Note: the PDK is modified. The flow below ran on IHP SG13G2 with a modified .lib file, in which the cells' delays, pin capacitances and power were randomly rescaled. The results are therefore not those of the original IHP SG13G2. The other PDK files (.lef, .gds, wire RC) are unchanged.

File: config.mk
export PLATFORM = ihp-sg13g2
export DESIGN_NAME = bf_operand_agu_flat
export DESIGN_NICKNAME = d
export VERILOG_FILES = /design/src/rtl/bf_operand_agu_pkg.sv /design/src/rtl/bf_operand_agu_if.sv /design/src/rtl/bf_operand_agu_index.sv /design/src/rtl/bf_operand_agu.sv /design/src/flat_wrapper.sv
export SDC_FILE = /design/constraint.sdc
export NUM_CORES = 1
export LEC_CHECK = 0
export BUFFER_PORTS_ARGS = -buffer_cell sg13g2_buf_2
export CORE_MARGIN = 20
export CORE_UTILIZATION = 28
export DETAILED_ROUTE_END_ITERATION = 16
export GPL_ROUTABILITY_DRIVEN = 0
export LIB_FILES = /design/modified/sg13g2_stdcell_typ_1p20V_25C.lib
export PLACE_DENSITY = 0.46
export SLEW_MARGIN = 15
export SYNTH_ARGS = -nofsm -noshare
export SYNTH_HDL_FRONTEND = slang
export SYNTH_SLANG_ARGS = --single-unit
File: constraint.sdc
create_clock -name xClock -period 4.81 [get_ports xClock]
set_clock_uncertainty 0.2 [all_clocks]
set_input_delay 0.962 -clock xClock [delete_from_list [all_inputs] [get_ports xClock]]
set_output_delay 0.962 -clock xClock [all_outputs]
set_load 0.01 [all_outputs]
File: src/rtl/bf_operand_agu_pkg.sv
// Shared types and constants for the radix-2 butterfly operand address generator.
// State encodings, per-phase slot positions within the 8-cycle butterfly, default sizes.
package bf_operand_agu_pkg;

  localparam int LOG2N_DEFAULT    = 4;
  localparam int ROW_BITS_DEFAULT = 4;

  typedef enum logic [2:0] {
    ST_IDLE  = 3'd0,
    ST_PRIME = 3'd1,
    ST_RUN   = 3'd2,
    ST_DRAIN = 3'd3,
    ST_DONE  = 3'd4
  } aguState_e;

  // Read slots: the address issued in phase p feeds the butterfly in phase p+1
  localparam logic [2:0] PH_TW_RE  = 3'd0;
  localparam logic [2:0] PH_BI_IM  = 3'd1;
  localparam logic [2:0] PH_TW_IM  = 3'd2;
  localparam logic [2:0] PH_A_RE   = 3'd3;
  localparam logic [2:0] PH_A_IM   = 3'd4;
  localparam logic [2:0] PH_HOLD_A = 3'd5;
  localparam logic [2:0] PH_HOLD_B = 3'd6;
  localparam logic [2:0] PH_BR     = 3'd7;

  // Write slots: r1 of this butterfly, r2 of the previous one
  localparam logic [2:0] PH_WR_R2R = 3'd0;
  localparam logic [2:0] PH_WR_R2I = 3'd1;
  localparam logic [2:0] PH_WR_R1R = 3'd6;
  localparam logic [2:0] PH_WR_R1I = 3'd7;

  function automatic int stageBits(input int log2n);
    return (log2n > 1) ? $clog2(log2n) : 1;
  endfunction

endpackage

File: src/rtl/bf_operand_agu_if.sv
// Control/address bundle between the AGU (master) and the RAM/ROM/butterfly side (slave).
// BF_AGU_STATUS_EN adds the xStageIdx/xBflyIdx status outputs.
interface bf_operand_agu_if
  import bf_operand_agu_pkg::*;
#(
  parameter int LOG2N    = LOG2N_DEFAULT,
  parameter int ROW_BITS = ROW_BITS_DEFAULT
);
  localparam int ADDR_BITS  = ROW_BITS + LOG2N + 1;
  localparam int LOG2N_BITS = stageBits(LOG2N);

  logic                 xGo;
  logic [ROW_BITS-1:0]  xRowBase;
  logic [ADDR_BITS-1:0] xRdAddr;
  logic                 xRdTw;
  logic [ADDR_BITS-1:0] xWrAddr;
  logic                 xWrEn;
  logic                 xBfStart;
  logic                 xBfReset;
  logic                 xBfTri;
  logic                 xBusy;
  logic                 xDone;

`ifdef BF_AGU_STATUS_EN
  logic [LOG2N_BITS-1:0] xStageIdx;
  logic [LOG2N-2:0]      xBflyIdx;

  modport master (
    input  xGo, xRowBase,
    output xRdAddr, xRdTw, xWrAddr, xWrEn, xBfStart, xBfReset, xBfTri, xBusy, xDone,
    output xStageIdx, xBflyIdx
  );
  modport slave (
    output xGo, xRowBase,
    input  xRdAddr, xRdTw, xWrAddr, xWrEn, xBfStart, xBfReset, xBfTri, xBusy, xDone,
    input  xStageIdx, xBflyIdx
  );
`else
  modport master (
    input  xGo, xRowBase,
    output xRdAddr, xRdTw, xWrAddr, xWrEn, xBfStart, xBfReset, xBfTri, xBusy, xDone
  );
  modport slave (
    output xGo, xRowBase,
    input  xRdAddr, xRdTw, xWrAddr, xWrEn, xBfStart, xBfReset, xBfTri, xBusy, xDone
  );
`endif

endinterface

File: src/rtl/bf_operand_agu_index.sv
// Combinational DIT index unit: (stage, butterfly) -> top index a, bottom index bi, twiddle index.
module bf_agu_index
  import bf_operand_agu_pkg::*;
#(
  parameter int LOG2N      = LOG2N_DEFAULT,
  parameter int LOG2N_BITS = stageBits(LOG2N)
) (
  input  logic [LOG2N_BITS-1:0] stage,
  input  logic [LOG2N-2:0]      bfly,
  output logic [LOG2N-1:0]      a,
  output logic [LOG2N-1:0]      bi,
  output logic [LOG2N-2:0]      tw
);

  logic [LOG2N-1:0] bExt;
  logic [LOG2N-1:0] span;
  logic [LOG2N-1:0] lowBits;
  logic [LOG2N-1:0] highBits;

  // Insert a zero at bit position `stage` of the butterfly number to get a
  always_comb begin
    bExt     = {1'b0, bfly};
    span     = LOG2N'(1) << stage;
    lowBits  = bExt & (span - LOG2N'(1));
    highBits = (bExt & ~(span - LOG2N'(1))) << 1;
    a        = highBits | lowBits;
    bi       = a | span;
    tw       = (LOG2N-1)'(lowBits << (LOG2N - 1 - 32'(stage)));
  end

endmodule

File: src/rtl/bf_operand_agu.sv
// Operand/result address sequencer for the 8-cycle radix-2 butterfly; runs one in-place DIT FFT per xGo.
// BF_AGU_STATUS_EN adds xStageIdx/xBflyIdx status outputs on the bus.
module bf_operand_agu
  import bf_operand_agu_pkg::*;
#(
  parameter int LOG2N    = LOG2N_DEFAULT,
  parameter int ROW_BITS = ROW_BITS_DEFAULT
) (
  input logic xClock,
  input logic xReset,
  bf_operand_agu_if.master bus
);

  localparam int ADDR_BITS  = ROW_BITS + LOG2N + 1;
  localparam int LOG2N_BITS = stageBits(LOG2N);
  localparam int HALF       = 1 << (LOG2N - 1);
  localparam logic [LOG2N-2:0]      BFLY_LAST  = (LOG2N-1)'(HALF - 1);
  localparam logic [LOG2N_BITS-1:0] STAGE_LAST = LOG2N_BITS'(LOG2N - 1);

  aguState_e             state, stateNext;
  logic [2:0]            phase, phaseNext;
  logic [LOG2N-2:0]      bfly, bflyNext, idxBfly;
  logic [LOG2N_BITS-1:0] stage, stageNext, idxStage;
  logic [ROW_BITS-1:0]   row;
  logic [LOG2N-1:0]      idxA, idxBi, aHold, biPrev;
  logic [LOG2N-2:0]      idxTw;
  logic                  lastBfly, lastStage, firstBfly, lastSlot;

  logic [ADDR_BITS-1:0]  rdAddr, wrAddr;
  logic                  rdTw, wrEn, bfStart, bfReset, busy, done;

  function automatic logic [ADDR_BITS-1:0] dataAddr(input logic [ROW_BITS-1:0] r,
                                                    input logic [LOG2N-1:0] idx,
                                                    input logic im);
    return {r, idx, im};
  endfunction

  function automatic logic [ADDR_BITS-1:0] twAddr(input logic [LOG2N-2:0] t, input logic im);
    return {{(ROW_BITS + 1){1'b0}}, t, im};
  endfunction

  assign lastBfly  = (bfly == BFLY_LAST);
  assign lastStage = (stage == STAGE_LAST);
  assign firstBfly = (stage == '0) && (bfly == '0);
  assign lastSlot  = lastBfly && lastStage && (phase == PH_BR);

  always_ff @(posedge xClock) begin
    if (!xReset) begin
      state <= ST_IDLE;
      phase <= '0;
      bfly  <= '0;
      stage <= '0;
    end else begin
      state <= stateNext;
      phase <= phaseNext;
      bfly  <= bflyNext;
      stage <= stageNext;
    end
  end

  // Row and the current butterfly's indices are captured before phase 7 retargets the index unit
  always_ff @(posedge xClock) begin
    if (state == ST_IDLE && bus.xGo) row <= bus.xRowBase;
    if (state == ST_RUN && phase == PH_WR_R1R) begin
      aHold  <= idxA;
      biPrev <= idxBi;
    end
  end

  always_comb begin
    stateNext = state;
    phaseNext = phase;
    bflyNext  = bfly;
    stageNext = stage;
    case (state)
      ST_IDLE:  if (bus.xGo) stateNext = ST_PRIME;
      ST_PRIME: stateNext = ST_RUN;
      ST_RUN: begin
        phaseNext = phase + 3'd1;
        if (phase == PH_BR) begin
          bflyNext = bfly + (LOG2N-1)'(1);
          if (lastBfly) begin
            stageNext = lastStage ? '0 : stage + LOG2N_BITS'(1);
            if (lastStage) stateNext = ST_DRAIN;
          end
        end
      end
      ST_DRAIN: begin
        phaseNext = phase + 3'd1;
        if (phase[0]) begin
          phaseNext = '0;
          stateNext = ST_DONE;
        end
      end
      ST_DONE:  stateNext = ST_IDLE;
      default:  stateNext = ST_IDLE;
    endcase
  end

  // Phase 7 looks one butterfly ahead to prefetch the next bottom operand
  assign idxStage = (state == ST_RUN && phase == PH_BR) ? stageNext : stage;
  assign idxBfly  = (state == ST_RUN && phase == PH_BR) ? bflyNext  : bfly;

  bf_agu_index #(
    .LOG2N      (LOG2N),
    .LOG2N_BITS (LOG2N_BITS)
  ) uIndex (
    .stage (idxStage),
    .bfly  (idxBfly),
    .a     (idxA),
    .bi    (idxBi),
    .tw    (idxTw)
  );

  always_comb begin
    rdAddr  = '0;
    rdTw    = 1'b0;
    wrAddr  = '0;
    wrEn    = 1'b0;
    bfStart = 1'b0;
    bfReset = 1'b1;
    busy    = 1'b0;
    done    = 1'b0;
    case (state)
      ST_PRIME: begin
        busy   = 1'b1;
        rdAddr = dataAddr(row, idxBi, 1'b0);
      end
      ST_RUN: begin
        busy    = 1'b1;
        bfReset = 1'b0;
        bfStart = firstBfly && (phase == PH_TW_RE);
        case (phase)
          PH_TW_RE: begin
            rdTw   = 1'b1;
            rdAddr = twAddr(idxTw, 1'b0);
          end
          PH_BI_IM: rdAddr = dataAddr(row, idxBi, 1'b1);
          PH_TW_IM: begin
            rdTw   = 1'b1;
            rdAddr = twAddr(idxTw, 1'b1);
          end
          PH_A_RE:  rdAddr = dataAddr(row, idxA, 1'b0);
          PH_A_IM, PH_HOLD_A, PH_HOLD_B: rdAddr = dataAddr(row, idxA, 1'b1);
          PH_BR:    rdAddr = lastSlot ? dataAddr(row, aHold, 1'b1) : dataAddr(row, idxBi, 1'b0);
        endcase
        case (phase)
          PH_WR_R2R, PH_WR_R2I: begin
            wrEn   = !firstBfly;
            wrAddr = firstBfly ? '0 : dataAddr(row, biPrev, phase[0]);
          end
          PH_WR_R1R: begin
            wrEn   = 1'b1;
            wrAddr = dataAddr(row, idxA, 1'b0);
          end
          PH_WR_R1I: begin
            wrEn   = 1'b1;
            wrAddr = dataAddr(row, aHold, 1'b1);
          end
          default: ;
        endcase
      end
      ST_DRAIN: begin
        busy    = 1'b1;
        bfReset = 1'b0;
        wrEn    = 1'b1;
        wrAddr  = dataAddr(row, biPrev, phase[0]);
      end
      ST_DONE: done = 1'b1;
      default: ;
    endcase
  end

  assign bus.xRdAddr  = rdAddr;
  assign bus.xRdTw    = rdTw;
  assign bus.xWrAddr  = wrAddr;
  assign bus.xWrEn    = wrEn;
  assign bus.xBfStart = bfStart;
  assign bus.xBfReset = bfReset;
  assign bus.xBfTri   = ~wrEn;
  assign bus.xBusy    = busy;
  assign bus.xDone    = done;

`ifdef BF_AGU_STATUS_EN
  assign bus.xStageIdx = busy ? stage : '0;
  assign bus.xBflyIdx  = busy ? bfly  : '0;
`endif

endmodule

File: src/flat_wrapper.sv
// flat-port wrapper written by rule: the top's interface ports become plain ports
module bf_operand_agu_flat import bf_operand_agu_pkg::*;
#(
  parameter int LOG2N    = LOG2N_DEFAULT,
  parameter int ROW_BITS = ROW_BITS_DEFAULT
)
  (xClock, xReset, bus_xGo, bus_xRowBase, bus_xRdAddr, bus_xRdTw, bus_xWrAddr, bus_xWrEn, bus_xBfStart, bus_xBfReset, bus_xBfTri, bus_xBusy, bus_xDone);
  bf_operand_agu_if #(.LOG2N(LOG2N), .ROW_BITS(ROW_BITS)) bus_i ();
  input logic xClock;
  input logic xReset;
  input wire logic [$bits(bus_i.xGo)-1:0] bus_xGo;
  input wire logic [$bits(bus_i.xRowBase)-1:0] bus_xRowBase;
  output wire logic [$bits(bus_i.xRdAddr)-1:0] bus_xRdAddr;
  output wire logic [$bits(bus_i.xRdTw)-1:0] bus_xRdTw;
  output wire logic [$bits(bus_i.xWrAddr)-1:0] bus_xWrAddr;
  output wire logic [$bits(bus_i.xWrEn)-1:0] bus_xWrEn;
  output wire logic [$bits(bus_i.xBfStart)-1:0] bus_xBfStart;
  output wire logic [$bits(bus_i.xBfReset)-1:0] bus_xBfReset;
  output wire logic [$bits(bus_i.xBfTri)-1:0] bus_xBfTri;
  output wire logic [$bits(bus_i.xBusy)-1:0] bus_xBusy;
  output wire logic [$bits(bus_i.xDone)-1:0] bus_xDone;
  assign bus_i.xGo = bus_xGo;
  assign bus_i.xRowBase = bus_xRowBase;
  assign bus_xRdAddr = bus_i.xRdAddr;
  assign bus_xRdTw = bus_i.xRdTw;
  assign bus_xWrAddr = bus_i.xWrAddr;
  assign bus_xWrEn = bus_i.xWrEn;
  assign bus_xBfStart = bus_i.xBfStart;
  assign bus_xBfReset = bus_i.xBfReset;
  assign bus_xBfTri = bus_i.xBfTri;
  assign bus_xBusy = bus_i.xBusy;
  assign bus_xDone = bus_i.xDone;
  bf_operand_agu #(.LOG2N(LOG2N), .ROW_BITS(ROW_BITS)) u_core (.xClock(xClock), .xReset(xReset), .bus(bus_i));
endmodule
File: ihp-sg13g2_excerpts/config.mk
# Excerpt of ihp-sg13g2/config.mk
# The design's config.mk overrides what is set with ?=.
export DONT_USE_CELLS += \
sg13g2_lgcp_1 \
sg13g2_sighold \
sg13g2_slgcp_1 \
sg13g2_dfrbp_2
export IO_PLACER_V ?= Metal2
export IO_PLACER_H ?= Metal3
export MIN_ROUTING_LAYER    ?= Metal2
export MAX_ROUTING_LAYER    ?= Metal5
File: ihp-sg13g2_excerpts/tech.lef
# Excerpt of ihp-sg13g2/lef/sg13g2_tech.lef
LAYER Metal2
  TYPE ROUTING ;
  DIRECTION VERTICAL ;
  PITCH 0.48 ;
  WIDTH 0.20 ;
END Metal2
LAYER Metal3
  TYPE ROUTING ;
  DIRECTION HORIZONTAL ;
  PITCH 0.42 ;
  WIDTH 0.20 ;
END Metal3
LAYER Metal4
  TYPE ROUTING ;
  DIRECTION VERTICAL ;
  PITCH 0.48 ;
  WIDTH 0.20 ;
END Metal4
LAYER Metal5
  TYPE ROUTING ;
  DIRECTION HORIZONTAL ;
  PITCH 0.42 ;
  WIDTH 0.20 ;
END Metal5
# Excerpt of ihp-sg13g2/lef/sg13g2_stdcell.lef
SITE CoreSite
  CLASS CORE ;
  SIZE 0.48 BY 3.78 ;
END CoreSite
File: ihp-sg13g2_excerpts/setRC.tcl
# Excerpt of ihp-sg13g2/setRC.tcl
# kohm/um and pF/um, for estimates until the routed wires are extracted.
set_layer_rc -layer Metal2 -resistance 2.53519E-03 -capacitance 1.69121E-04
set_layer_rc -layer Metal3 -resistance 1.54329E-03 -capacitance 1.82832E-04
set_layer_rc -layer Metal4 -resistance 6.31424E-04 -capacitance 1.66454E-04
set_layer_rc -layer Metal5 -resistance 6.84051E-04 -capacitance 8.57431E-05
set_wire_rc -signal -resistance 2.07259E-03 -capacitance 1.73072E-04
set_wire_rc -clock -resistance 2.48603E-03 -capacitance 1.44812E-04
File: ihp-sg13g2_excerpts/modified/cells.lib
/* modified .lib: these are not the original PDK's values */
/* An excerpt, not the whole library; the values are the modified ones that the flow read. It holds,
   for a selection of cell families, the type with the most instances after synthesis of run 1. It
   also covers part of the worst setup path after synthesis of run 1. Delay tables are given for
   some arcs of that path, cut to the rows and columns near its slews and loads. Of an arc's
   conditions, only those that set its delay on the path are kept. Further tables are examples, with
   their first few index points only. Everything else is left out. */
/* /design/modified/sg13g2_stdcell_typ_1p20V_25C.lib (modified) */
library (sg13g2_stdcell_typ_1p20V_25C) {
  delay_model : table_lookup;
  capacitive_load_unit (1,pf);
  leakage_power_unit : "1pW";
  time_unit : "1ns";
  voltage_unit : "1V";
  nom_voltage : 1.2;
  power_lut_template (POWER_7x7ds1) {
    variable_1 : input_transition_time;
    variable_2 : total_output_net_capacitance;
  }
  lu_table_template (TIMING_DELAY_7x7ds1) {
    variable_1 : input_net_transition;
    variable_2 : total_output_net_capacitance;
  }
  power_lut_template (passive_POWER_7x1ds1) {
    variable_1 : input_transition_time;
  }
  cell (sg13g2_a21o_1) {
    area : 12.7008;
    pin (X) {
      direction : "output";
      function : "((A1*A2)+B1)";
      timing () {
        related_pin : "B1";
        timing_sense : positive_unate;
        timing_type : combinational;
        when : "(A1 * !A2)";
        cell_rise (TIMING_DELAY_7x7ds1) {
          index_1 ("0.0186, 0.0966");
          index_2 ("0.001, 0.0234");
          values ( \
            "0.0703489, 0.158512", \
            "0.115642, 0.20588" \
          );
        }
      }
    }
    pin (A1) {
      direction : "input";
      capacitance : 0.00241865;
      rise_capacitance : 0.00241188;
      fall_capacitance : 0.00242542;
    }
    pin (A2) {
      direction : "input";
      capacitance : 0.00249853;
      rise_capacitance : 0.00253774;
      fall_capacitance : 0.00245932;
    }
    pin (B1) {
      direction : "input";
      capacitance : 0.00234215;
      rise_capacitance : 0.0023994;
      fall_capacitance : 0.00228491;
    }
  }
  cell (sg13g2_a21oi_1) {
    area : 9.072;
    cell_leakage_power : 43.5013;
    pin (Y) {
      direction : "output";
      function : "!((A1*A2)+B1)";
    }
    pin (A1) {
      direction : "input";
      capacitance : 0.00268239;
      rise_capacitance : 0.00265747;
      fall_capacitance : 0.00270731;
    }
    pin (A2) {
      direction : "input";
      capacitance : 0.00271405;
      rise_capacitance : 0.00275528;
      fall_capacitance : 0.00267281;
    }
    pin (B1) {
      direction : "input";
      capacitance : 0.00256168;
      rise_capacitance : 0.00262443;
      fall_capacitance : 0.00249893;
    }
  }
  cell (sg13g2_a22oi_1) {
    area : 10.8486;
    pin (Y) {
      direction : "output";
      function : "!((A1*A2)+(B1*B2))";
      timing () {
        related_pin : "A1";
        timing_sense : negative_unate;
        timing_type : combinational;
        when : "(A2 * B1)";
        cell_fall (TIMING_DELAY_7x7ds1) {
          index_1 ("0.0966, 0.174, 0.3294, 0.6408");
          index_2 ("0.001, 0.0234, 0.039");
          values ( \
            "0.101195, 0.241673, 0.327587", \
            "0.128301, 0.291428, 0.381667", \
            "0.166468, 0.370827, 0.475623", \
            "0.219792, 0.489925, 0.621331" \
          );
        }
      }
    }
    pin (A1) {
      direction : "input";
      capacitance : 0.00276221;
      rise_capacitance : 0.00274171;
      fall_capacitance : 0.00278272;
    }
    pin (A2) {
      direction : "input";
      capacitance : 0.00275516;
      rise_capacitance : 0.00280088;
      fall_capacitance : 0.00270945;
    }
    pin (B1) {
      direction : "input";
      capacitance : 0.0027037;
      rise_capacitance : 0.00282579;
      fall_capacitance : 0.00258162;
    }
    pin (B2) {
      direction : "input";
      capacitance : 0.0026837;
      rise_capacitance : 0.00274012;
      fall_capacitance : 0.00262728;
    }
  }
  cell (sg13g2_and2_1) {
    area : 9.072;
    cell_leakage_power : 64.6767;
    pin (X) {
      direction : "output";
      function : "(A*B)";
      timing () {
        related_pin : "A";
        timing_sense : positive_unate;
        timing_type : combinational;
        cell_rise (TIMING_DELAY_7x7ds1) {
          index_1 ("0.0186, 0.0966");
          index_2 ("0.001, 0.0234");
          values ( \
            "0.0576788, 0.117521", \
            "0.0856839, 0.146373" \
          );
        }
      }
      internal_power () {
        related_pin : "B";
        rise_power (POWER_7x7ds1) {
          index_1 ("0.0186, 0.0966");
          index_2 ("0.001, 0.0234, 0.039");
          values ( \
            "0.00675434, 0.00710222, 0.00710425", \
            "0.00654124, 0.00685266, 0.00693592" \
          );
        }
      }
    }
    pin (A) {
      direction : "input";
      capacitance : 0.0022883;
      rise_capacitance : 0.00228993;
      fall_capacitance : 0.00228667;
    }
    pin (B) {
      direction : "input";
      capacitance : 0.00228251;
      rise_capacitance : 0.00233055;
      fall_capacitance : 0.00223447;
    }
  }
  cell (sg13g2_buf_1) {
    area : 7.2576;
    cell_leakage_power : 66.1902;
    pin (X) {
      direction : "output";
      function : "A";
      timing () {
        related_pin : "A";
        timing_sense : positive_unate;
        timing_type : combinational;
        cell_rise (TIMING_DELAY_7x7ds1) {
          index_1 ("0.0186, 0.0966");
          index_2 ("0.001, 0.0234");
          values ( \
            "0.055168, 0.128", \
            "0.0921015, 0.165643" \
          );
        }
      }
    }
    pin (A) {
      direction : "input";
      capacitance : 0.00185598;
      rise_capacitance : 0.00188004;
      fall_capacitance : 0.00183192;
    }
  }
  cell (sg13g2_dfrbpq_1) {
    area : 48.9888;
    cell_leakage_power : 193.996;
    pin (Q) {
      direction : "output";
      function : "IQ";
      timing () {
        related_pin : "CLK";
        timing_sense : non_unate;
        timing_type : rising_edge;
        cell_rise (TIMING_DELAY_7x7ds1) {
          index_1 ("0.0186, 0.0966");
          index_2 ("0.001, 0.0234");
          values ( \
            "0.171943, 0.243712", \
            "0.213271, 0.285672" \
          );
        }
      }
    }
    pin (CLK) {
      direction : "input";
      capacitance : 0.0026312;
      rise_capacitance : 0.00282088;
      fall_capacitance : 0.00240989;
      internal_power () {
        rise_power (passive_POWER_7x1ds1) {
          index_1 ("0.0186, 0.0966");
          values ( \
            "0.0117096, 0.0113001" \
          );
        }
      }
    }
    pin (D) {
      direction : "input";
      capacitance : 0.00134864;
      rise_capacitance : 0.00133905;
      fall_capacitance : 0.00135823;
    }
    pin (RESET_B) {
      direction : "input";
      capacitance : 0.00483233;
      rise_capacitance : 0.00484176;
      fall_capacitance : 0.00482446;
    }
    ff (IQ,IQN) {
      clear : "RESET_B'";
      clocked_on : "CLK";
      next_state : "D";
    }
  }
  cell (sg13g2_inv_1) {
    area : 5.4432;
    cell_leakage_power : 32.1316;
    pin (Y) {
      direction : "output";
      function : "!(A)";
    }
    pin (A) {
      direction : "input";
      capacitance : 0.00272408;
      rise_capacitance : 0.00277324;
      fall_capacitance : 0.00267492;
    }
  }
  cell (sg13g2_inv_4) {
    area : 10.8864;
    pin (Y) {
      direction : "output";
      function : "!(A)";
      timing () {
        related_pin : "A";
        timing_sense : negative_unate;
        timing_type : combinational;
        cell_fall (TIMING_DELAY_7x7ds1) {
          index_1 ("0.0966, 0.174, 0.3294");
          index_2 ("0.001, 0.0936");
          values ( \
            "0.0249446, 0.0917881", \
            "0.0311484, 0.118269", \
            "0.0388867, 0.157915" \
          );
        }
      }
    }
    pin (A) {
      direction : "input";
      capacitance : 0.01066;
      rise_capacitance : 0.0108512;
      fall_capacitance : 0.0104688;
    }
  }
  cell (sg13g2_mux2_1) {
    area : 18.144;
    cell_leakage_power : 86.2186;
    pin (X) {
      direction : "output";
      function : "(!S*A0)+(S*A1)";
      timing () {
        related_pin : "A0";
        timing_sense : positive_unate;
        timing_type : combinational;
        cell_rise (TIMING_DELAY_7x7ds1) {
          index_1 ("0.0186, 0.0966");
          index_2 ("0.001, 0.0234");
          values ( \
            "0.113533, 0.215019", \
            "0.164568, 0.266532" \
          );
        }
      }
    }
    pin (A0) {
      direction : "input";
      capacitance : 0.00230786;
      rise_capacitance : 0.0023431;
      fall_capacitance : 0.00227261;
    }
    pin (A1) {
      direction : "input";
      capacitance : 0.00239423;
      rise_capacitance : 0.00242933;
      fall_capacitance : 0.00235913;
    }
    pin (S) {
      direction : "input";
      capacitance : 0.00419176;
      rise_capacitance : 0.00423017;
      fall_capacitance : 0.00415334;
    }
  }
  cell (sg13g2_nand2_1) {
    area : 7.2576;
    cell_leakage_power : 56.8719;
    pin (Y) {
      direction : "output";
      function : "!(A*B)";
      timing () {
        related_pin : "A";
        timing_sense : negative_unate;
        timing_type : combinational;
        cell_rise (TIMING_DELAY_7x7ds1) {
          index_1 ("0.0186, 0.0966, 0.174");
          index_2 ("0.001, 0.0234, 0.039");
          values ( \
            "0.0206734, 0.0790429, 0.118387", \
            "0.0397721, 0.117857, 0.158605", \
            "0.0493032, 0.14861, 0.194225" \
          );
        }
      }
    }
    pin (A) {
      direction : "input";
      capacitance : 0.00222217;
      rise_capacitance : 0.00225428;
      fall_capacitance : 0.00219005;
    }
    pin (B) {
      direction : "input";
      capacitance : 0.00229315;
      rise_capacitance : 0.00238394;
      fall_capacitance : 0.00220235;
    }
  }
  cell (sg13g2_nor2_1) {
    area : 7.2576;
    cell_leakage_power : 31.5109;
    pin (Y) {
      direction : "output";
      function : "!(A+B)";
      internal_power () {
        related_pin : "B";
        rise_power (POWER_7x7ds1) {
          index_1 ("0.0186, 0.0966, 0.174");
          index_2 ("0.001, 0.0234, 0.039");
          values ( \
            "0.00171762, 0.00203889, 0.00204082", \
            "0.00165348, 0.00184412, 0.00187143", \
            "0.00177197, 0.00182711, 0.00184175" \
          );
        }
      }
    }
    pin (A) {
      direction : "input";
      capacitance : 0.00261498;
      rise_capacitance : 0.00259047;
      fall_capacitance : 0.00263949;
    }
    pin (B) {
      direction : "input";
      capacitance : 0.00251039;
      rise_capacitance : 0.00257378;
      fall_capacitance : 0.00244699;
    }
  }
  cell (sg13g2_nor2b_2) {
    area : 12.7008;
    pin (Y) {
      direction : "output";
      function : "!(A+!B_N)";
      timing () {
        related_pin : "B_N";
        timing_sense : positive_unate;
        timing_type : combinational;
        cell_rise (TIMING_DELAY_7x7ds1) {
          index_1 ("0.0186, 0.0966");
          index_2 ("0.001, 0.0468, 0.078");
          values ( \
            "0.0966255, 0.263198, 0.373649", \
            "0.143398, 0.310116, 0.420918" \
          );
        }
      }
    }
    pin (A) {
      direction : "input";
      capacitance : 0.00487762;
      rise_capacitance : 0.00501206;
      fall_capacitance : 0.00474318;
    }
    pin (B_N) {
      direction : "input";
      capacitance : 0.0023052;
      rise_capacitance : 0.00234352;
      fall_capacitance : 0.00226689;
    }
  }
  cell (sg13g2_o21ai_1) {
    area : 9.072;
    cell_leakage_power : 54.4552;
    pin (Y) {
      direction : "output";
      function : "!((A1+A2)*B1)";
      timing () {
        related_pin : "A1";
        timing_sense : negative_unate;
        timing_type : combinational;
        cell_rise (TIMING_DELAY_7x7ds1) {
          index_1 ("0.0186, 0.0966");
          index_2 ("0.001, 0.0234");
          values ( \
            "0.0601573, 0.201264", \
            "0.0858135, 0.230429" \
          );
        }
      }
    }
    pin (A1) {
      direction : "input";
      capacitance : 0.00286582;
      rise_capacitance : 0.00294455;
      fall_capacitance : 0.00278708;
    }
    pin (A2) {
      direction : "input";
      capacitance : 0.00283951;
      rise_capacitance : 0.00299841;
      fall_capacitance : 0.00268061;
    }
    pin (B1) {
      direction : "input";
      capacitance : 0.00272819;
      rise_capacitance : 0.00280468;
      fall_capacitance : 0.00265169;
    }
  }
  cell (sg13g2_or2_1) {
    area : 9.072;
    cell_leakage_power : 72.3838;
    pin (X) {
      direction : "output";
      function : "(A+B)";
      timing () {
        related_pin : "A";
        timing_sense : positive_unate;
        timing_type : combinational;
        cell_rise (TIMING_DELAY_7x7ds1) {
          index_1 ("0.0186, 0.0966");
          index_2 ("0.001, 0.0234, 0.039");
          values ( \
            "0.0484754, 0.105213, 0.142566", \
            "0.0804361, 0.137624, 0.175022" \
          );
        }
      }
    }
    pin (A) {
      direction : "input";
      capacitance : 0.00234531;
      rise_capacitance : 0.00233634;
      fall_capacitance : 0.00235428;
    }
    pin (B) {
      direction : "input";
      capacitance : 0.00218226;
      rise_capacitance : 0.00223151;
      fall_capacitance : 0.00213301;
    }
  }
  cell (sg13g2_tiehi) {
    area : 7.2576;
    cell_leakage_power : 31.9364;
    pin (L_HI) {
      direction : "output";
      function : "1";
    }
  }
  cell (sg13g2_xnor2_1) {
    area : 14.5152;
    cell_leakage_power : 105.174;
    pin (Y) {
      direction : "output";
      function : "!(A^B)";
    }
    pin (A) {
      direction : "input";
      capacitance : 0.00477852;
      rise_capacitance : 0.00480673;
      fall_capacitance : 0.00475031;
    }
    pin (B) {
      direction : "input";
      capacitance : 0.00432506;
      rise_capacitance : 0.00434317;
      fall_capacitance : 0.00430696;
    }
  }
  cell (sg13g2_xor2_1) {
    area : 14.5152;
    pin (X) {
      direction : "output";
      function : "(A^B)";
      timing () {
        related_pin : "B";
        timing_sense : positive_unate;
        timing_type : combinational;
        when : "!A";
        cell_rise (TIMING_DELAY_7x7ds1) {
          index_1 ("0.0966, 0.174");
          index_2 ("0.001, 0.0234");
          values ( \
            "0.15714, 0.350517", \
            "0.188653, 0.382142" \
          );
        }
      }
    }
    pin (A) {
      direction : "input";
      capacitance : 0.00488348;
      rise_capacitance : 0.0049416;
      fall_capacitance : 0.00482535;
    }
    pin (B) {
      direction : "input";
      capacitance : 0.00436527;
      rise_capacitance : 0.00443425;
      fall_capacitance : 0.00429628;
    }
  }
}
# results with the modified .lib
The excerpt's cells in the synthesized netlist of run 1
- instances and area (cell ; count ; total area (sq um)):
    dfrbpq_1 ; 23 ; 1126.7
    nor2_1 ; 20 ; 145.2
    nand2_1 ; 16 ; 116.1
    and2_1 ; 13 ; 117.9
    o21ai_1 ; 12 ; 108.9
    buf_1 ; 10 ; 72.6
    a21oi_1 ; 9 ; 81.6
    a21o_1 ; 8 ; 101.6
    a22oi_1 ; 8 ; 86.8
    inv_1 ; 8 ; 43.5
    mux2_1 ; 6 ; 108.9
    xnor2_1 ; 5 ; 72.6
    xor2_1 ; 4 ; 58.1
    or2_1 ; 3 ; 27.2
    nor2b_2 ; 1 ; 12.7
    inv_4 ; 1 ; 10.9
    tiehi ; 1 ; 7.3
    other types (13) ; 53 ; 560.6
    total ; 201 ; 2859.2

Cell delays on the worst setup path before layout of run 1
No wires, ideal clock.
- path type: register to output
- launch clock arrival: 0.0000 ns
- arc by arc (cell ; pins ; edge in and out ; slew at the input (ns) ; fanout ; load (pF) ; arc delay (ns) ; arrival at the output (ns)):
    dfrbpq_1 ; CLK to Q ; rise to rise ; 0.0000 ; 5 ; 0.0125 ; 0.1989 ; 0.1989
    nor2b_2 ; B_N to Y ; rise to rise ; 0.0674 ; 7 ; 0.0270 ; 0.2207 ; 0.4196
    inv_4 ; A to Y ; rise to fall ; 0.1635 ; 7 ; 0.0324 ; 0.0589 ; 0.4785
    nor4_2 ; B to Y ; fall to rise ; 0.0426 ; 1 ; 0.0044 ; 0.1659 ; 0.6443
    xor2_1 ; B to X ; rise to rise ; 0.1259 ; 5 ; 0.0122 ; 0.2654 ; 0.9098
    a22oi_1 ; A1 to Y ; rise to fall ; 0.1917 ; 4 ; 0.0108 ; 0.2059 ; 1.1157
    a21oi_1 ; A1 to Y ; fall to rise ; 0.1524 ; 1 ; 0.0024 ; 0.1224 ; 1.2381
    a21o_1 ; B1 to X ; rise to rise ; 0.0933 ; 1 ; 0.0100 ; 0.1500 ; 1.3881
- data arrival time: 1.3881 ns
- required time: 3.6480 ns
- setup slack: 2.2599 ns

# results with the modified .lib
==> results of run 1 <==
through the flow:
step                      worst slack [ns]  total power [mW]  hold WS (ns)
after global placement               1.779            0.3315       0.09427
after floorplan                      2.260            0.3164       0.07043
after detailed placement             1.767            0.3312       0.09915
after CTS                            1.519            0.4104        0.1151
final                                1.555            0.4046        0.1101
after global routing                 1.374            0.4213        0.1374
power groups by stage:
stage,registers (mW),clock network (mW),logic (mW)
after floorplan,0.291,0,0.0253
after global placement,0.293,0,0.0384
after detailed placement,0.293,0,0.0379
after CTS,0.289,0.0834,0.0380
after global routing,0.290,0.0898,0.0420
final,0.289,0.0779,0.0375
sequential cells by signal, indices dropped and copies added (netlist names):
register,count
u_core.state,3
u_core.stage,2
u_core.bfly,3
u_core.aHold,4
u_core.row,4
u_core.biPrev,4
u_core.phase,3
routing by layer:
metal	wire length (µm)	vias up	global-route usage
Metal1	-	800	-
Metal2	3111	695	0.1061
Metal3	3204	41	0.08089
Metal4	275	2	0.0002384
Metal5	20	-	0
worst min-delay path by stage:
| stage | from | to | slack, ns | cells after the start |
|---|---|---|---|---|
| 2_1_floorplan | u_core.biPrev[3]$_DFFE_PP_ | u_core.biPrev[3]$_DFFE_PP_ | 0.07 | 2 |
| 3_3_place_gp | u_core.biPrev[3]$_DFFE_PP_ | u_core.biPrev[3]$_DFFE_PP_ | 0.09 | 2 |
| 3_5_place_dp | u_core.biPrev[3]$_DFFE_PP_ | u_core.biPrev[3]$_DFFE_PP_ | 0.1 | 2 |
| 4_1_cts | u_core.biPrev[3]$_DFFE_PP_ | u_core.biPrev[3]$_DFFE_PP_ | 0.12 | 2 |
| 5_1_grt | u_core.biPrev[3]$_DFFE_PP_ | u_core.biPrev[3]$_DFFE_PP_ | 0.14 | 2 |
| 6_report | u_core.biPrev[3]$_DFFE_PP_ | u_core.biPrev[3]$_DFFE_PP_ | 0.11 | 2 |
area by class of cell:
| type | count | area share |
|---|---|---|
| multi-input combinational | 156 | 0.4723 |
| sequential | 23 | 0.3368 |
| timing repair buffer | 39 | 0.1014 |
| tie | 23 | 0.04989 |
| clock buffer | 5 | 0.02169 |
| inverter | 9 | 0.01627 |
| clock inverter | 1 | 0.001627 |
kinds of logic (layout without fill, tap and decap cells):
logic type,Yosys count,in the layout,synth area share
simple gates,102,102,0.3262
compound gates,39,39,0.1427
flops,23,23,0.3941
buf+inv,21,54,0.05077
xor+xnor,9,9,0.04569
mux,6,6,0.03808
other cells,1,23,0.002538
worst reg2reg max path, stage by stage (launching register included):
cell and delay, ns:
dfrbpq_1 0.24, nor2b_2 0.28, inv_4 0.07, nor4_2 0.18, xor2_1 0.40, a22oi_1 0.33, a21oi_1 0.15, a21o_1 0.12
synthesized netlist by cell type:
master and count:
dfrbpq_1 23, nor2_1 20, nand2_1 16, and2_1 13
o21ai_1 12, buf_1 10, nand3_1 10, nor3_1 10
a21oi_1 9, a21o_1 8, a22oi_1 8, inv_1 8
nand4_1 7, mux2_1 6, nand2b_1 6, nor2b_1 5
xnor2_1 5, nor4_1 4, xor2_1 4, or2_1 3
a221oi_1 2, buf_2 2, nand3b_1 2, nor4_2 2
and3_1 1, and4_1 1, inv_4 1, nor2b_2 1
nor3_2 1, tiehi 1
==> impl_metrics.ini, run 1 <==
[place]
dp_cells = 250
hpwlAfterDp_um = 5311
placed_area_um2 = 3268
io_buffers = 31

[floorplan]
io_pins = 32
coreArea_um2 = 9907
rows = 26
die_x_um = 141.1
dieHeight_um = 141.1
start_util = 0.2886
dieArea_um2 = 19900
nWellTaps = 0

[sta]
slew-limit-headroom = 0.7875
max_freq_mhz = 307.2
setup_tns_ns = 0
finalSetupViolCount = 0
period_share = 0.6767
tightest_slew_ns = 0.5329
post-route-min-period_ns = 3.255
final-max-slew-violation-count = 0
rsz0062_at_grt = false
hold_viol = 0
fanout_violations = 0

[setup_path]
cp-end-kind = output pin
crit_path_cell_trace = nor2b_2 -> inv_4 -> nor4_2 -> xor2_1 -> a22oi_1 -> a21oi_1 -> a21o_1 -> buf_2
cp_max_fo = 7
r2r_slack_ns = 2.71
arrival_ns = 2.09
start_kind = register
r2r-end = u_core.biPrev[2]$_DFFE_PP_
critPathMaxStageDelay_ns = 0.40
worst-path-stages = 8
crit_type = reg -> out
path_delay_family = compound AO/OA/AOI/OAI gates
cp-startpoint = u_core.state[1]$_SDFFE_PN0P_
r2r_start = u_core.state[1]$_SDFFE_PN0P_
cp.required_ns = 3.65
timing.critical_path.buf_inv = 2
slowest_stage = xor2_1
crit_end = bus_xRdAddr[3]
reg2regPathDepth = 7

[yosys]
avgSynthCellArea_um2 = 14.23
synth_top_area_frac = 0.3941
synth_top_area_cell = dfrbpq_1
synth_cell_types = 30
ys_seq_area_frac = 0.3941
ys_ff_latch = 23
yosys_warnings = 1
syn-cell-area_um2 = 2859
synth_area_leaders = dfrbpq_1, nor2_1, and2_1
netlist_instances = 201

[pwr]
swShare = 0.1677
seqPwrFrac = 0.715
power.switching_mw = 0.06782
internal-power_mw = 0.3365
p_comb_frac = 0.093
max-vdd-ir-drop_mv = 0.4925
cellPowerDensity_nw_per_um2 = 120.9
clkPwrFrac = 0.193
leakage_nw = 227.2

[cts]
cts_num_sinks = 23
cts.repair.resized = 0
htree_levels = 2
cts_setup_buffers = 0
cts_tree = done
clock_latency_ns = 0.21
clk_pin_slew_ns = 0.05
clock_path_buffers = 2
cts_root_buf = buf_4
hold_buffers = 0
numCtsBuffers = 5

[final_layout]
layout_common_cells = buf_2, dfrbpq_1, tiehi
final_nets = 264
seq_area_um2 = 1127
nFillCells = 679
multiInputGateArea_um2 = 1580
final_util = 0.3377
diodes = 0
layout_commonest_cell = buf_2
syn2layout_area_growth_pct = 17.00
drive_gt1_frac = 0.1602
final_area_um2 = 3346
layout.cells.non_filler = 256

[grt]
grt_pass1_vias = 1615
grt_max_degree = 9
overflow = 0
grt_usage = 0.04609
antenna_found_initial = 0
grt_first_pass_wirelength_um = 10140

[detailed_routing]
wl_um = 6611
drt_iter0_drc = 97
drt-wirelength-per-cell_um = 25.82
antenna_left = 0
viasPerCell = 6.008
drc = 0
drtPass1Iterations = 4
vias = 1538

[outcome]
status = completed

[job]
maxCapViolCount = 0

[worst_hold_path]
hold_class = reg -> reg
Power figures use the tool's default switching activity.
==> run 2: changes to the inputs <==
--- a/config.mk
+++ b/config.mk
@@ -5,6 +5,7 @@
 export SDC_FILE = /design/constraint.sdc
 export NUM_CORES = 1
 export LEC_CHECK = 0
+export ABC_AREA = 1
 export BUFFER_PORTS_ARGS = -buffer_cell sg13g2_buf_2
 export CORE_MARGIN = 20
 export CORE_UTILIZATION = 28
==> constraint.sdc (replaced) <==
create_clock -name xClock -period 3.2 [get_ports xClock]
set_clock_uncertainty 0.2 [all_clocks]
set_input_delay 0.64 -clock xClock [delete_from_list [all_inputs] [get_ports xClock]]
set_output_delay 0.64 -clock xClock [all_outputs]
set_load 0.01 [all_outputs]
# results with the modified .lib
==> run 2 against run 1 <==
Net effect:
- die area rose by 1.0%
- combinational power rose to 5.3 times the previous value
- core utilization rose by 0.59 points
- design area rose by 2.2%
- clock power rose by 54%
- non-clock buffer count fell by 3
- register-to-register slack got worse by 1.3 ns
- largest power group unchanged
==> impl_metrics.ini, run 2 <==
[outcome]
status = completed

[floorplan]
die_x_um = 141.8
io_pins = 32
coreArea_um2 = 9954
dieHeight_um = 141.8
rows = 26
dieArea_um2 = 20100
start_util = 0.2915
nWellTaps = 0

[place]
place_ws_ns = 0.8542
hpwlAfterDp_um = 5275
io_buffers = 31

[setup_path]
cp_max_fo = 7
crit_path_cell_trace = inv_2 -> nand3_1 -> buf_1 -> inv_2 -> buf_1 -> nand3_1 -> nand2_1 -> nand2_2 -> inv_1 -> nand2_1 -> o21ai_1 -> nor2b_1 -> nand2_1 -> nand2_1 -> nand2_1 -> buf_2
cp_common_cell = nand2_1
slowest_stage = dfrbpq_1
cp-end-kind = output pin
critPathMaxStageDelay_ns = 0.23
start_kind = register
arrival_ns = 1.75
cp.required_ns = 2.36
crit_type = reg -> out

[grt]
overflow = 0
antenna_found_initial = 0
grt_usage = 0.04544
grt_max_degree = 9
grt_first_pass_wirelength_um = 9864
grt_pass1_vias = 1619

[yosys]
synthTopCellsByCount = nand2_1, inv_1, nand3_1, dfrbpq_1, o21ai_1
yosysMostFrequentCell = nand2_1
synth_top_area_cell = dfrbpq_1
synth_ff_type = dfrbpq_1
syn-cell-area_um2 = 2901
synth_area_leaders = dfrbpq_1, nand2_1, inv_1
yosys_warnings = 1
avgSynthCellArea_um2 = 11.70
netlist_instances = 248
synth_top_area_frac = 0.3884
ys_seq_area_frac = 0.3884
synth_cell_types = 19
ys_ff_latch = 23

[cts]
cts_setup_buffers = 0
cts_root_buf = buf_4
hold_buffers = 0
cts_tree = done
clk_pin_slew_ns = 0.05
htree_levels = 2
clock_path_buffers = 2
cts.repair.resized = 0
cts_num_sinks = 23
clock_latency_ns = 0.22
numCtsBuffers = 5

[final_layout]
layout_commonest_cell = nand2_1
top_regs = u_core.aHold: 4 flops, u_core.biPrev: 4 flops, u_core.row: 4 flops
layout_common_cells = nand2_1, inv_1, nand3_1
diodes = 0
syn2layout_area_growth_pct = 17.89
drive_gt1_frac = 0.1461
final_nets = 316

[sta]
final-max-slew-violation-count = 0
max_freq_mhz = 385.8
rsz0062_at_grt = false
post-route-min-period_ns = 2.592
fanout_violations = 0
hold_viol = 0
setup_tns_ns = 0
finalSetupViolCount = 0
tightest_slew_ns = 0.2937
period_share = 0.8100
finalWorstSetupSlack_ns = 0.6079
slew-limit-headroom = 0.8829

[detailed_routing]
drt_iter0_drc = 67
drtPass1Iterations = 4
wl_um = 6359
viasPerCell = 5.068
vias = 1561
antenna_left = 0
drt-wirelength-per-cell_um = 20.65
drc = 0

[pwr]
leakage_nw = 225.6
cellPowerDensity_nw_per_um2 = 235.8
max-vdd-ir-drop_mv = 1.840

[job]
maxCapViolCount = 0

[worst_hold_path]
hold_class = reg -> reg
-- run 2: changes by cell type after synthesis, moves of 5 or more --
cell	previous run	this run
nand2_1	16	70
a22oi_1	8	0
and2_1	13	0
buf_1	10	3
a21o_1	8	0
nand2_2	0	5
o21ai_1	12	22
a21oi_1	9	0
xnor2_1	5	0
nand3_1	10	32
nor3_1	10	1
nor2_1	20	8
inv_1	8	57
-- run 2: final cells by class --
cell class / instances / area, µm²
Clock buffer: 5 / 72.58
Tie cell: 23 / 166.9
Inverter: 60 / 332.0
Multi-Input combinational cell: 160 / 1399
Timing Repair Buffer: 36 / 317.5
Sequential cell: 23 / 1127
Clock inverter: 1 / 5.443
Fill cell: 707 / 6534
-- run 2: through the flow --
step	std cells	cell area, µm²	utilization	hold slack (ns)	total power, mW
final	308	3420	0.3436	0.1080	0.8065
after global routing	308	3420	0.3436	0.1284	0.8606
after CTS	308	3420	0.3436	0.1121	0.8209
after detailed placement	302	3342	0.3358	0.09481	0.6997
after global placement	302	3342	0.3358	0.09524	0.7031
after floorplan	270	3061	-	0.07836	0.6199
-- run 2: routing by layer --
metal,wire (µm),track usage,vias up
Metal1,-,-,876
Metal2,3221,0.1103,661
Metal3,2919,0.07415,24
Metal4,219,0.001885,0
Metal5,0,0,-
-- run 2: final timing paths --
check,from,end,slack (ns),cells after the start
min reg2reg,u_core.aHold[3]$_DFFE_PP_,u_core.aHold[3]$_DFFE_PP_,0.11,2
max,u_core.state[0]$_SDFFE_PN0P_,bus_xRdAddr[2],0.61,16
min,u_core.aHold[3]$_DFFE_PP_,u_core.aHold[3]$_DFFE_PP_,0.11,2
max reg2reg,u_core.state[0]$_SDFFE_PN0P_,u_core.biPrev[1]$_DFFE_PP_,1.45,12
-- run 2: kinds of logic after synthesis --
group	synth area share
and+or+nand+nor	0.3696
buffers and inverters	0.1270
DFF	0.3884
AOI/OAI and AO/OA	0.06879
muxes	0.04378
other	0.002502
-- run 2: where the power goes --
group | switching [mW] | internal (mW)
clock network | 0.0665 | 0.0537
logic | 0.117 | 0.0825
registers | 0.0193 | 0.467
total | 0.203 | 0.604
-- run 2: critical path, delay by kind of cell (launching register included) --
kind                   cells  cell delay [ns]
AO/OA/AOI/OAI              1             0.11
AND/OR/NAND/NOR            9             0.64
buffers and inverters      6             0.58
flip-flops                 1             0.23
==> run 3: changes to the inputs <==
--- a/config.mk
+++ b/config.mk
@@ -12,7 +12,7 @@
 export DETAILED_ROUTE_END_ITERATION = 16
 export GPL_ROUTABILITY_DRIVEN = 0
 export LIB_FILES = /design/modified/sg13g2_stdcell_typ_1p20V_25C.lib
-export PLACE_DENSITY = 0.46
+export PLACE_DENSITY = 0.48
 export SLEW_MARGIN = 15
 export SYNTH_ARGS = -nofsm -noshare
 export SYNTH_HDL_FRONTEND = slang
==> constraint.sdc (replaced) <==
create_clock -name xClock -period 2.3 [get_ports xClock]
set_clock_uncertainty 0.2 [all_clocks]
set_input_delay 0.46 -clock xClock [delete_from_list [all_inputs] [get_ports xClock]]
set_output_delay 0.46 -clock xClock [all_outputs]
set_load 0.01 [all_outputs]
# results with the modified .lib
==> run 3 against run 2 <==
Net effect:
- die area unchanged
- register-to-register slack got worse by 0.76 ns
- routed wire length increased by 2.8%
- combinational power increased by 50%
- sequential share of layout area decreased by 0.76 points
- final cell count increased by 3.9%
- global-route usage about the same
- critical path type unchanged
- largest power group unchanged
==> impl_metrics.ini, run 3 (same netlist as run 2, synthesis figures left out) <==
[outcome]
status = completed

[grt]
use_metal4 = 0
grtUsagemetal3 = 0.07859
grt_max_degree = 9
grtUsagemetal2 = 0.1067
busiest_layer = Metal2
overflow = 0
grt_pass1_vias = 1693
grt_first_pass_wirelength_um = 10260
antenna_found_initial = 0
grt_usage = 0.04554

[floorplan]
nWellTaps = 0
start_util = 0.2915
die_x_um = 141.8
dieArea_um2 = 20100
dieHeight_um = 141.8
io_pins = 32
rows = 26
coreArea_um2 = 9954

[setup_path]
cp-startpoint = u_core.phase[1]$_SDFFE_PN0P_
arrival_ns = 1.53
critPathMaxStageDelay_ns = 0.23
start_kind = register
crit_end = bus_xRdAddr[2]
r2r_slack_ns = 0.69
r2r-end = u_core.biPrev[0]$_DFFE_PP_
crit_path_cell_trace = nand3_1 -> nor2_2 -> nand3_1 -> nand2_2 -> inv_1 -> nand2_1 -> o21ai_1 -> nor2b_1 -> nand2_1 -> nand2_1 -> nand2_1 -> buf_2
reg2regPathDepth = 8
cp_max_fo = 5
worst-path-stages = 12
timing.critical_path.buf_inv = 2
crit_type = reg -> out
cp-end-kind = output pin
r2r_start = u_core.state[0]$_SDFFE_PN0P_
path_delay_family = simple AND/OR/NAND/NOR gates
cp_common_cell = nand2_1
slowest_stage = dfrbpq_1
cp.required_ns = 1.64

[sta]
period_share = 0.9521
slew-limit-headroom = 0.8788
post-route-min-period_ns = 2.190
max_freq_mhz = 456.6
finalSetupViolCount = 0
fanout_violations = 0
final-max-slew-violation-count = 0
whs_ns = 0.1081
hold_viol = 0
tightest_slew_ns = 0.3040

[final_layout]
top_regs = u_core.aHold: 4 flops, u_core.biPrev: 4 flops, u_core.row: 4 flops
layout_commonest_cell = nand2_1
final_util = 0.3534
final_area_um2 = 3518
layout_common_cells = nand2_1, inv_1, nand3_1
syn2layout_area_growth_pct = 21.26
final_nets = 328
drive_gt1_frac = 0.1563
nFillCells = 699
layout.cells.non_filler = 320
diodes = 0

[cts]
clock_latency_ns = 0.21
htree_levels = 2
numCtsBuffers = 5
cts_num_sinks = 23
clk_pin_slew_ns = 0.05
clock_path_buffers = 2
cts_tree = done
cts_root_buf = buf_4

[pwr]
leakage_nw = 223.1
clkPwrFrac = 0.138
internal-power_mw = 0.8478
swShare = 0.2487
p_comb_frac = 0.265
max-vdd-ir-drop_mv = 5.379
power.switching_mw = 0.2807
seqPwrFrac = 0.597
cellPowerDensity_nw_per_um2 = 320.8
power_mw = 1.129

[detailed_routing]
drt_iter0_drc = 75
wl_um = 6536
antenna_left = 0
vias = 1638
drtPass1Iterations = 4
viasPerCell = 5.119
drc = 0
drt-wirelength-per-cell_um = 20.43

[place]
placed_area_um2 = 3357
dp_cells = 304
io_buffers = 31
hpwlAfterDp_um = 5398

[job]
maxCapViolCount = 0

[worst_hold_path]
hold_class = reg -> reg
-- run 3: cell count changes in the layout (fill, tap and decap cells not counted), sizes merged --
cell	change
buf	+12
-- run 3: cell type report --
class / instances / area, µm² / area share
clock inverter: 1 / 5.443 / 0.001547
sequential: 23 / 1132 / 0.3218
multi-input combinational: 160 / 1403 / 0.3987
inverter: 60 / 333.9 / 0.09489
tie: 23 / 166.9 / 0.04745
clock buffer: 5 / 72.58 / 0.02063
timing repair buffer: 48 / 404.6 / 0.1150
-- run 3: worst min-delay path by stage --
stage / from / endpoint / cells past startpoint
after floorplan: u_core.aHold[3]$_DFFE_PP_ / u_core.aHold[3]$_DFFE_PP_ / 2
after global placement: u_core.aHold[1]$_DFFE_PP_ / u_core.aHold[1]$_DFFE_PP_ / 2
after detailed placement: u_core.aHold[3]$_DFFE_PP_ / u_core.aHold[3]$_DFFE_PP_ / 2
after CTS: u_core.aHold[3]$_DFFE_PP_ / u_core.aHold[3]$_DFFE_PP_ / 2
after global routing: u_core.aHold[3]$_DFFE_PP_ / u_core.aHold[3]$_DFFE_PP_ / 2
final: u_core.aHold[1]$_DFFE_PP_ / u_core.aHold[1]$_DFFE_PP_ / 2
-- run 3: routing by layer --
layer / up-vias / wire length (µm)
Metal3: 24 / 3070
Metal2: 709 / 3332
Metal5: - / 17
Metal1: 903 / -
Metal4: 2 / 116
-- run 3: power groups by stage --
stage	Clock, mW	Sequential, mW	Combinational [mW]
after CTS	0.167	0.674	0.299
after global placement	0	0.682	0.299
final	0.156	0.674	0.299
after floorplan	0	0.677	0.185
after global routing	0.184	0.677	0.339
after detailed placement	0	0.683	0.297
-- run 3: repair_timing --
item,CTS,global route
setup buffers,0,10
hold buffers,0,0
endpoints found under the hold margin,0,0
pin swaps,1,6
setup endpoints to repair,1,7
gates resized for setup,0,5
-- run 3: worst register-to-register path, delay by kind of cell, from the launching register on --
kind	cells	stage delay, ns
buffers and inverters	5	0.55
and+or+nand+nor	2	0.25
muxes	1	0.25
DFF	1	0.21
-- run 3: per-stage QoR --
stage	TNS [ns]	setup WS (ns)
floorplan	0	0.6225
global placement	0	0.2678
detailed placement	0	0.2451
CTS	0	0.004003
global route	-0.08566	-0.03424
finish	0	0.1101
